===== src/rtl/if_id_stage_pkg.sv =====
// Shared constants for the IF/ID pipeline register: FSM encodings, NOP word,
// default widths and small instruction-field helpers.
package if_id_stage_pkg;

    localparam int PC_W_DEFAULT  = 10;
    localparam int CNT_W_DEFAULT = 16;

    localparam logic [31:0] NOP      = 32'h0000_0000;
    localparam logic [4:0]  REG_ZERO = 5'd0;

    localparam logic [1:0] ST_FILL   = 2'd0;
    localparam logic [1:0] ST_RUN    = 2'd1;
    localparam logic [1:0] ST_SQUASH = 2'd2;

    function automatic logic [4:0] rs_of(input logic [31:0] instr);
        return instr[25:21];
    endfunction

    function automatic logic [4:0] rt_of(input logic [31:0] instr);
        return instr[20:16];
    endfunction

endpackage


===== src/rtl/if_id_stage_load_use_detect.sv =====
// Load-use hazard detect: EX-stage load whose destination feeds the ID word.
// Latency: combinational.
// Backpressure: none; the result drives the stage stall.
module load_use_detect
    import if_id_stage_pkg::*;
(
    input  logic       valid_id,
    input  logic       mem_read,
    input  logic [4:0] ex_rt,
    input  logic [4:0] id_rs,
    input  logic [4:0] id_rt,
    output logic       hazard
);

    // r0 is hardwired zero, so a load targeting it never creates a dependency.
    assign hazard = valid_id & mem_read & (ex_rt != REG_ZERO) &
                    ((ex_rt == id_rs) | (ex_rt == id_rt));

endmodule


===== src/rtl/if_id_stage.sv =====
// IF/ID pipeline register with one-entry skid, flush squash and debug counters.
// Latency: one cycle from fetch tag (pc_fetch/instruc) to instruc_ID.
// Backpressure: load-use stall drops PC_write and parks the in-flight word in the skid.
module if_id_stage
    import if_id_stage_pkg::*;
#(
    parameter int PC_W  = PC_W_DEFAULT,
    parameter int CNT_W = CNT_W_DEFAULT
) (
    input  logic             clock,
    input  logic             reset,
    input  logic             enable,
    input  logic [31:0]      instruc,
    input  logic [PC_W-1:0]  PC_current,
    input  logic             flush,
    input  logic             id_ex_mem_read,
    input  logic [4:0]       id_ex_rt,
    output logic             PC_write,
    output logic [31:0]      instruc_ID,
    output logic [PC_W-1:0]  PC_ID,
    output logic             valid_ID,
    output logic             bubble,
    output logic [CNT_W-1:0] stall_cnt,
    output logic [CNT_W-1:0] flush_cnt
);

    typedef struct packed {
        logic [31:0]     instr;
        logic [PC_W-1:0] pc;
    } fetch_t;

    logic [1:0]      state;
    logic [PC_W-1:0] pc_fetch;
    fetch_t          skid;
    logic            skid_valid;
    logic            hazard;
    logic            stall;

    load_use_detect u_load_use_detect (
        .valid_id (valid_ID),
        .mem_read (id_ex_mem_read),
        .ex_rt    (id_ex_rt),
        .id_rs    (rs_of(instruc_ID)),
        .id_rt    (rt_of(instruc_ID)),
        .hazard   (hazard)
    );

    // A redirect discards the dependent instruction anyway, so it wins over the stall.
    assign stall    = hazard & ~flush;
    assign PC_write = ~stall;
    assign bubble   = stall;

    always_ff @(posedge clock or posedge reset) begin
        if (reset) begin
            state      <= ST_FILL;
            pc_fetch   <= '0;
            instruc_ID <= NOP;
            PC_ID      <= '0;
            valid_ID   <= 1'b0;
            skid       <= '0;
            skid_valid <= 1'b0;
        end else if (enable) begin
            pc_fetch <= PC_current;
            case (state)
                ST_FILL: begin
                    instruc_ID <= NOP;
                    valid_ID   <= 1'b0;
                    skid_valid <= 1'b0;
                    state      <= flush ? ST_SQUASH : ST_RUN;
                end
                ST_RUN: begin
                    if (flush) begin
                        instruc_ID <= NOP;
                        valid_ID   <= 1'b0;
                        skid_valid <= 1'b0;
                        state      <= ST_SQUASH;
                    end else if (stall) begin
                        // PC is frozen this edge, so the word already in flight must be parked.
                        if (!skid_valid) begin
                            skid.instr <= instruc;
                            skid.pc    <= pc_fetch;
                            skid_valid <= 1'b1;
                        end
                    end else if (skid_valid) begin
                        // Memory is re-reading the held PC, so the live word is a duplicate.
                        instruc_ID <= skid.instr;
                        PC_ID      <= skid.pc;
                        valid_ID   <= 1'b1;
                        skid_valid <= 1'b0;
                    end else begin
                        instruc_ID <= instruc;
                        PC_ID      <= pc_fetch;
                        valid_ID   <= 1'b1;
                    end
                end
                ST_SQUASH: begin
                    instruc_ID <= NOP;
                    valid_ID   <= 1'b0;
                    skid_valid <= 1'b0;
                    state      <= flush ? ST_SQUASH : ST_RUN;
                end
                default: begin
                    instruc_ID <= NOP;
                    valid_ID   <= 1'b0;
                    skid_valid <= 1'b0;
                    state      <= ST_FILL;
                end
            endcase
        end
    end

    always_ff @(posedge clock or posedge reset) begin
        if (reset) begin
            stall_cnt <= '0;
            flush_cnt <= '0;
        end else if (enable) begin
            if (stall && (stall_cnt != '1))
                stall_cnt <= stall_cnt + CNT_W'(1);
            if (flush && (flush_cnt != '1))
                flush_cnt <= flush_cnt + CNT_W'(1);
        end
    end

endmodule


===== config.mk =====
export PLATFORM = ihp-sg13g2
export DESIGN_NAME = if_id_stage
export DESIGN_NICKNAME = d
export VERILOG_FILES = /design/src/rtl/if_id_stage_pkg.sv /design/src/rtl/if_id_stage_load_use_detect.sv /design/src/rtl/if_id_stage.sv
export SDC_FILE = /design/constraint.sdc
export NUM_CORES = 1
export LEC_CHECK = 0
export BUFFER_PORTS_ARGS = -buffer_cell sg13g2_buf_2
export CAP_MARGIN = 25
export CORE_MARGIN = 35
export CORE_UTILIZATION = 60
export CTS_BUF_LIST = sg13g2_buf_4
export CTS_CLUSTER_SIZE = 6
export DETAILED_ROUTE_END_ITERATION = 10
export PLACE_DENSITY = 0.95
export SLEW_MARGIN = 15
export SYNTH_ARGS = -nofsm -noshare
export SYNTH_HDL_FRONTEND = slang
export SYNTH_SLANG_ARGS = --single-unit

===== constraint.sdc =====
create_clock -name clock -period 8.59 [get_ports clock]
set_clock_uncertainty 0.2 [all_clocks]
set_input_delay 1.718 -clock clock [delete_from_list [all_inputs] [get_ports clock]]
set_output_delay 1.718 -clock clock [all_outputs]
set_load 0.02 [all_outputs]

==> results of run 1 <==
-- state kept, by name, indices dropped and copies added, names as in the netlist --
signal,flops
PC_ID,10
valid_ID,1
stall_cnt,16
state,2
instruc_ID,32
flush_cnt,16
skid_valid,1
pc_fetch,10
skid,42
-- area by class of cell --
type	count	area [um2]	area share, %
multi-input combinational	329	3865	30.86
clock inverter	2	10.89	0.08692
inverter	6	45.36	0.3622
clock buffer	49	711.2	5.679
sequential	130	6369	50.85
timing repair buffer	178	1524	12.17
-- metal layers --
| layer | share of wire (%) | vias up | global-route usage (%) |
|---|---|---|---|
| Metal5 | 0 | - | 0 |
| Metal4 | 1.9 | 0 | 0.03109 |
| Metal3 | 43 | 73 | 11.08 |
| Metal2 | 55 | 2036 | 18.46 |
| Metal1 | - | 2211 | - |
-- report_power, final --
part	switching [mW]	internal [mW]	total, mW
registers	0.0233	0.877	0.900
logic	0.0674	0.0542	0.122
clock network	0.157	0.208	0.366
total	0.248	1.14	1.39
-- synth_stat cells (4+ instances only) --
master / count / area [um2]
nor3_1: 5 / 45.36
mux2_1: 76 / 1379
inv_1: 5 / 27.22
nand2_1: 47 / 341.1
nand3_1: 9 / 81.65
dfrbpq_1: 130 / 6369
nand2b_1: 8 / 72.58
a21oi_1: 33 / 299.4
or2_1: 4 / 36.29
nor2b_1: 35 / 317.5
nor2_1: 6 / 43.55
buf_4: 5 / 72.58
buf_1: 17 / 123.4
and4_1: 5 / 72.58
xor2_1: 14 / 203.2
and2_1: 7 / 63.50
o21ai_1: 39 / 353.8
xnor2_1: 19 / 275.8
nand4_1: 11 / 119.8
buf_16: 4 / 181.4
-- cell families after synthesis --
kind of cell | after synthesis | share of synthesized area [%]
flops | 130 | 59.45
buf+inv | 35 | 4.472
mux | 76 | 12.87
simple gates | 145 | 12.30
xor+xnor | 33 | 4.472
compound gates | 75 | 6.436
-- final timing paths --
kind / from / to / slack, ns / depth (start not counted)
hold / removal: instruc_ID[27] / instruc_ID[27] / 0.08 / 2
setup / recovery: id_ex_rt[4] / bubble / 4.05 / 7
min in group asynchronous: reset / skid[4] / 1.47 / 2
hold reg to reg: instruc_ID[27] / instruc_ID[27] / 0.08 / 2
max in group asynchronous: reset / flush_cnt[8] / 5.73 / 6
setup reg to reg: instruc_ID[20] / skid[11] / 6.18 / 8
-- per-stage QoR --
step / worst slack [ns] / power [mW] / hold slack, ns / cell area, um2
3_3_place_gp: 4.116 / 1.025 / 0.07294 / 11800
6_report: 4.047 / 1.387 / 0.08364 / 12520
3_5_place_dp: 4.069 / 1.031 / 0.07631 / 11800
2_1_floorplan: 4.242 / 0.9736 / 0.06930 / 10710
4_1_cts: 4.059 / 1.391 / 0.08582 / 12520
5_1_grt: 4.020 / 1.431 / 0.09817 / 12520
-- worst min-delay path: stages, from the launching register on --
cell and delay [ns]:
dfrbpq_1 0.18, nand2_1 0.04, o21ai_1 0.04
==> impl_metrics.json, run 1 <==
{
  "status": "complete, but fails checks",
  "violations": "fanout limit",
  "cp_slowest_cell": "or2_1",
  "die_area_mm2": 0.04146,
  "ys.warnings.count": 1,
  "grt_antenna_before_repair": 0,
  "dieHeight_um": 203.6,
  "cts_sinks": 130,
  "crit_path_start_kind": "input port",
  "die_width_um": 203.6,
  "htree_levels": 5,
  "worst_path_most_repeated_cell": "buf_2",
  "grt_usage_pct": 7.203,
  "min_period_ns": 4.543,
  "cts-root-buf": "buf_4",
  "hold_violations": 0,
  "syn_inst": 494,
  "tightest_slew_ns": 0.4515,
  "drtIter0Drc": 238,
  "syn_to_final_growth_pct": 16.92,
  "cts_buffers": 49,
  "wl_metal4_um": 443,
  "dpl.cell_count": 643,
  "grt_pass1_wl_um": 34150,
  "syn_nets": 546,
  "cts_tree": "done",
  "cts.clk_slew.worst_paths_ns": 0.03,
  "nFillCells": 698,
  "fmax_mhz": 220.1,
  "end_kind": "output pin",
  "gp_congestion": 0.5642,
  "power_density_mw_per_mm2": 110.8,
  "avgSynthCellArea_um2": 21.68,
  "cap_viol_max_count": 0,
  "layout-drive-gt1-share_pct": 25.94,
  "num_tap_cells": 0,
  "drtAntennaViolNets": 0,
  "cpLargestDelayFamily": "simple AND/OR/NAND/NOR gates",
  "instances_no_fill": 694,
  "irDropWorstVdd_mv": 1.046,
  "finalSetupTns_ns": 0,
  "synth-seq-cells": 130,
  "timing_worst_setup_path_type": "input port to output pin",
  "slew-limit-headroom_pct": 81.99,
  "synthesis.area_mm2": 0.01071,
  "timing.critical_path.buf_inv": 3,
  "wl_metal3_um": 9816,
  "port_buffers": 128,
  "wire_per_inst_um": 32.89,
  "fin_crit_sh_pct": 52.89,
  "final_cell_mix": "130 x dfrbpq_1, 128 x buf_2, 76 x mux2_1",
  "cp_max_fo": 8,
  "yosysSeqAreaShare_pct": 59.45,
  "vias": 4320,
  "grt_pass1_vias": 4625,
  "drt_wl_total_um": 22830,
  "n_antenna_cell": 0,
  "cts_setup_buffers": 0,
  "clk_latency_ns": 0.38,
  "route.detailed.drc": 0,
  "worstPathArrival_ns": 2.63,
  "path_cells": "buf_2 -> xor2_1 -> nor3_1 -> a22oi_1 -> or2_1 -> inv_8 -> buf_2",
  "slowest_delay_ns": 0.23,
  "start_util_pct": 62.46,
  "mostFrequentLayoutCell": "dfrbpq_1",
  "rows": 34,
  "drt-metal2-wl_um": 12570,
  "p_leak_nw": 378.8,
  "ys_types": 29,
  "required_ns": 6.67,
  "maxSlewViolCount": 0,
  "dp_hpwl_um": 17890,
  "hp-class": "register to register",
  "pin_count": 129,
  "cts_hold_buf": 0,
  "rsz0062_at_grt": "no",
  "drv_fanout": 1,
  "cts_resized": 0,
  "setup-violations-final": 0,
  "viasPerCell": 6.225,
  "core-area_mm2": 0.01715,
  "synth_ff_type": "dfrbpq_1",
  "dr.pass1.iters": 4,
  "grt_remaining_overflow": 0,
  "clock_path_buffers": 3,
  "nets": 746,
  "grt_max_degree": 17,
  "fin_util_pct": 73.03
}
Note: power is estimated with default switching activity, not from simulation.
==> run 2, diff against run 1 <==
--- a/config.mk
+++ b/config.mk
@@ -8,11 +8,11 @@
 export BUFFER_PORTS_ARGS = -buffer_cell sg13g2_buf_2
 export CAP_MARGIN = 25
 export CORE_MARGIN = 35
-export CORE_UTILIZATION = 60
+export CORE_UTILIZATION = 56
 export CTS_BUF_LIST = sg13g2_buf_4
 export CTS_CLUSTER_SIZE = 6
 export DETAILED_ROUTE_END_ITERATION = 10
-export PLACE_DENSITY = 0.95
+export PLACE_DENSITY = 0.91
 export SLEW_MARGIN = 15
 export SYNTH_ARGS = -nofsm -noshare
 export SYNTH_HDL_FRONTEND = slang
==> constraint.sdc (replaced) <==
create_clock -name clock -period 4.5 [get_ports clock]
set_clock_uncertainty 0.2 [all_clocks]
set_input_delay 0.9 -clock clock [delete_from_list [all_inputs] [get_ports clock]]
set_output_delay 0.9 -clock clock [all_outputs]
set_load 0.02 [all_outputs]
==> run 2 against run 1 <==
Net effect: clock-buffer cell count did not move; first-iteration DRC count rose by 5.5%; sequential power rose by 91%; the run still ends with fanout limit unresolved; cell count rose by 0.14%; critical endpoint unchanged; critical path type unchanged; largest cell class unchanged; total power rose by 91%; sequential cell count did not move.
==> impl_metrics.json, run 2 (synthesis gave the netlist of run 1 again) <==
{
  "status": "complete, but fails checks",
  "violations": "fanout limit",
  "slew-limit-headroom_pct": 83.72,
  "n_antenna_cell": 0,
  "rsz0062_at_grt": "no",
  "pin_count": 129,
  "worstPathArrival_ns": 1.78,
  "required_ns": 3.40,
  "grt_remaining_overflow": 0,
  "min_from": "instruc_ID[6]",
  "design_area_mm2": 0.01253,
  "fin_total_pwr_mw": 2.647,
  "end_kind": "output pin",
  "tightest_slew_ns": 0.4081,
  "regToRegStartpoint": "instruc_ID[21]",
  "nets": 747,
  "mostFrequentLayoutCell": "dfrbpq_1",
  "core-area_mm2": 0.01829,
  "dpl.cell_count": 644,
  "cts_sinks": 130,
  "grt_pass1_wl_um": 33390,
  "hold_violations": 0,
  "setup-violations-final": 0,
  "clk_latency_ns": 0.39,
  "drt_wl_total_um": 22450,
  "r2r_end": "skid[10]",
  "final_cell_mix": "130 x dfrbpq_1, 128 x buf_2, 76 x mux2_1",
  "dpl_cell_area_mm2": 0.01181,
  "route.detailed.drc": 0,
  "dr.pass1.iters": 4,
  "drtIter0Drc": 251,
  "dp_hpwl_um": 17640,
  "cp_max_fo": 8,
  "num_tap_cells": 0,
  "irDropWorstVdd_mv": 5.066,
  "port_buffers": 128,
  "min_period_ns": 2.878,
  "nFillCells": 790,
  "cts-root-buf": "buf_4",
  "largest_register": "skid",
  "cap_viol_max_count": 0,
  "start_util_pct": 58.57,
  "wl_metal3_um": 10170,
  "die_width_um": 208.3,
  "p_leak_nw": 448.1,
  "hold_ws_ns": 0.08620,
  "instances_no_fill": 695,
  "fin_crit_sh_pct": 63.96,
  "syn_to_final_growth_pct": 16.99,
  "rows": 35,
  "wire_per_inst_um": 32.31,
  "htree_levels": 5,
  "largest_registers": "skid (42), instruc_ID (32)",
  "grt_antenna_before_repair": 0,
  "grt_pass1_vias": 4459,
  "reg2reg_depth": 9,
  "hp-class": "register to register",
  "grt_max_degree": 17,
  "die_area_mm2": 0.04339,
  "cts_buffers": 49,
  "worst-r2r-setup-slack_ns": 2.02,
  "power_density_mw_per_mm2": 211.2,
  "whs_path_depth": 2,
  "cts_setup_buffers": 0,
  "vias": 4285,
  "grt_usage_pct": 6.893,
  "drv_fanout": 1,
  "viasPerCell": 6.165,
  "cts_tree": "done",
  "finalSetupTns_ns": 0,
  "fmax_mhz": 347.5,
  "dieHeight_um": 208.3,
  "drtAntennaViolNets": 0,
  "cts_resized": 0,
  "cts_hold_buf": 0,
  "layout-drive-gt1-share_pct": 25.90,
  "largest_register_ffs": 42,
  "crit_path_start_kind": "input port",
  "timing_worst_setup_path_type": "input port to output pin",
  "cts.clk_slew.worst_paths_ns": 0.04,
  "drt-metal2-wl_um": 11850,
  "clock_path_buffers": 3,
  "holdPathEnd": "instruc_ID[6]",
  "maxSlewViolCount": 0,
  "gp_congestion": 0.5571,
  "wl_metal4_um": 437
}
run 2: cell count changes in the layout (fill, tap and decap cells not counted):
| cell | before | now |
|---|---|---|
| buf_1 | 50 | 51 |
run 2: stage by stage:
stage	worst slack (ns)	utilization, %
2_1_floorplan	0.9698	-
3_3_place_gp	1.376	64.57
3_5_place_dp	1.275	64.57
4_1_cts	1.634	68.52
5_1_grt	1.517	68.52
6_report	1.622	68.52
run 2: layout make-up:
class | instances | area, um2 | share of cell area (%)
clock buffer | 49 | 711.2 | 5.675
inverter | 6 | 45.36 | 0.3620
multi-input combinational | 329 | 3865 | 30.84
timing repair buffer | 179 | 1531 | 12.22
clock inverter | 2 | 10.89 | 0.08687
sequential | 130 | 6369 | 50.82
run 2: worst max-delay path, cell delays in order:
cell	delay (ns)
buf_2	0.08
xor2_1	0.10
nor3_1	0.12
a22oi_1	0.19
or2_1	0.23
inv_8	0.05
buf_2	0.11
run 2: layer usage:
layer	vias up	share of wire [%]	GRT usage (%)
Metal2	1971	53	17.10
Metal3	99	45	11.07
Metal4	0	1.9	0.01018
Metal1	2215	-	-
Metal5	-	0	0
run 2: worst max path at each step:
stage                      startpoint       end  cells after the start
after global routing      id_ex_rt[0]  skid[10]                     10
final                     id_ex_rt[0]    bubble                      7
after CTS                 id_ex_rt[0]    bubble                      7
after detailed placement  id_ex_rt[0]  skid[10]                     10
after global placement    id_ex_rt[0]  skid[20]                     10
after floorplan                 reset  PC_ID[0]                      1
run 2: power by group:
group / total [mW] / internal [mW] / switching (mW)
logic: 0.231 / 0.103 / 0.127
clock network: 0.699 / 0.397 / 0.302
registers: 1.72 / 1.67 / 0.0435
total: 2.65 / 2.17 / 0.472
==> run 3, diff against run 2 <==
==> constraint.sdc (replaced) <==
create_clock -name clock -period 2.8 [get_ports clock]
set_clock_uncertainty 0.2 [all_clocks]
set_input_delay 0.56 -clock clock [delete_from_list [all_inputs] [get_ports clock]]
set_output_delay 0.56 -clock clock [all_outputs]
set_load 0.02 [all_outputs]
==> run 3 against run 2 <==
Net effect: the run still ends with fanout limit unresolved; total power is 60% higher; register-to-register slack worse by 1.3 ns; via count is 1.1% higher; largest power group unchanged.
==> impl_metrics.json, run 3 (synthesis gave the netlist of run 1 again) <==
{
  "fmax_mhz": 450.1,
  "dieHeight_um": 208.3,
  "r2r_end": "skid[7]",
  "dpl.cell_count": 649,
  "vias": 4332,
  "swShare_pct": 17.66,
  "slowest_delay_ns": 0.23,
  "pwr-share-comb_pct": 8.7,
  "grt_pass1_wl_um": 33410,
  "cts-root-buf": "buf_4",
  "holdPathEnd": "instruc_ID[9]",
  "path_cells": "buf_2 -> xor2_1 -> nor3_1 -> a22oi_1 -> or2_1 -> inv_8 -> buf_2",
  "grt_max_degree": 17,
  "p_switching_mw": 0.7499,
  "nFillCells": 815,
  "p_leak_nw": 441.2,
  "grt_remaining_overflow": 0,
  "post-place-ws_ns": 0.3731,
  "dp_hpwl_um": 17940,
  "cp_slowest_cell": "or2_1",
  "cts_tree": "done",
  "drtIter0Drc": 195,
  "n_antenna_cell": 0,
  "worst_path_most_repeated_cell": "buf_2",
  "cap_viol_max_count": 0,
  "nets": 752,
  "pin_count": 129,
  "violations": "fanout limit",
  "die_area_mm2": 0.04339,
  "regToRegStartpoint": "instruc_ID[21]",
  "port_buffers": 128,
  "largest_registers": "skid (42), instruc_ID (32)",
  "drv_fanout": 1,
  "final_cell_mix": "130 x dfrbpq_1, 130 x buf_2, 76 x mux2_1",
  "dr.pass1.iters": 4,
  "slew-limit-headroom_pct": 79.97,
  "worst-r2r-setup-slack_ns": 0.76,
  "required_ns": 2.04,
  "seqPwrFrac_pct": 65.0,
  "start_util_pct": 58.57,
  "clock_path_buffers": 3,
  "largest_register_ffs": 42,
  "core-area_mm2": 0.01829,
  "hp-class": "register to register",
  "rows": 35,
  "cts_sinks": 130,
  "fin_total_pwr_mw": 4.246,
  "finalSetupTns_ns": 0,
  "maxSlewViolCount": 0,
  "setup-violations-final": 0,
  "drt_wl_total_um": 22410,
  "route.detailed.drc": 0,
  "cts_resized": 0,
  "tightest_slew_ns": 0.5022,
  "irDropWorstVdd_mv": 3.880,
  "timing_worst_setup_path_type": "input port to output pin",
  "layout-drive-gt1-share_pct": 26.29,
  "dpl_cell_area_mm2": 0.01186,
  "setup_ws_ns": 0.5784,
  "whs_path_depth": 2,
  "hold_ws_ns": 0.08761,
  "worstPathArrival_ns": 1.46,
  "fin_crit_sh_pct": 79.34,
  "hold_violations": 0,
  "cp_max_fo": 8,
  "gp_congestion": 0.5600,
  "p_int_mw": 3.495,
  "power_density_mw_per_mm2": 337.5,
  "cts.clk_slew.worst_paths_ns": 0.03,
  "grt_pass1_vias": 4629,
  "cts_setup_buffers": 0,
  "viasPerCell": 6.189,
  "min_from": "instruc_ID[9]",
  "cts_hold_buf": 0,
  "clk_latency_ns": 0.37,
  "crit_path_start_kind": "input port",
  "rsz0062_at_grt": "no",
  "cts_buffers": 49,
  "syn_to_final_growth_pct": 17.45,
  "num_tap_cells": 0,
  "drtAntennaViolNets": 0,
  "instances_no_fill": 700,
  "grt_antenna_before_repair": 0,
  "htree_levels": 5,
  "end_kind": "output pin",
  "grt_usage_pct": 6.911,
  "die_width_um": 208.3,
  "fin_util_pct": 68.79,
  "clkPwrFrac_pct": 26.3,
  "min_period_ns": 2.222,
  "reg2reg_depth": 8,
  "largest_register": "skid",
  "wire_per_inst_um": 32.02,
  "design_area_mm2": 0.01258,
  "status": "complete, but fails checks"
}
[run 3: changes by cell type in the layout (fill, tap and decap cells not counted)]
| cell | change |
|---|---|
| inv_1 | -1 |
| buf_1 | +2 |
| buf_4 | +1 |
| buf_2 | +2 |
| inv_2 | +1 |
[run 3: power groups by stage]
stage | clock [mW] | combinational (mW) | sequential, mW
finish | 1.12 | 0.371 | 2.76
global route | 1.22 | 0.406 | 2.77
CTS | 1.13 | 0.382 | 2.76
detailed placement | 0 | 0.381 | 2.78
global placement | 0 | 0.368 | 2.78
floorplan | 0 | 0.139 | 2.84
[run 3: worst max-delay path, delay by kind of cell]
kind,cells,cell delay (ns)
compound gates,1,0.19
buf+inv,3,0.24
simple gates,2,0.35
xor+xnor,1,0.12
[run 3: worst max path at each step]
stage	from	end	slack [ns]	depth (start not counted)
2_1_floorplan	reset	PC_ID[0]	0.69	1
3_3_place_gp	id_ex_rt[0]	skid[22]	0.47	9
3_5_place_dp	id_ex_rt[4]	skid[0]	0.37	9
4_1_cts	id_ex_rt[4]	bubble	0.59	7
5_1_grt	instruc_ID[21]	bubble	0.47	6
6_report	id_ex_rt[4]	bubble	0.58	7
[run 3: final cells by class]
cell class | instances | area, um2 | area share (%)
Clock buffer | 49 | 711.2 | 5.653
Clock inverter | 2 | 10.89 | 0.08653
Inverter | 6 | 47.17 | 0.3750
Multi-Input combinational cell | 329 | 3865 | 30.72
Sequential cell | 130 | 6369 | 50.62
Timing Repair Buffer | 184 | 1579 | 12.55
[run 3: metal layers]
layer,vias to the layer above,wire length [um],global-route usage [%]
Metal1,2222,-,-
Metal2,2039,11750,16.80
Metal3,64,10250,11.32
Metal4,7,368,0.09158
Metal5,-,36,0
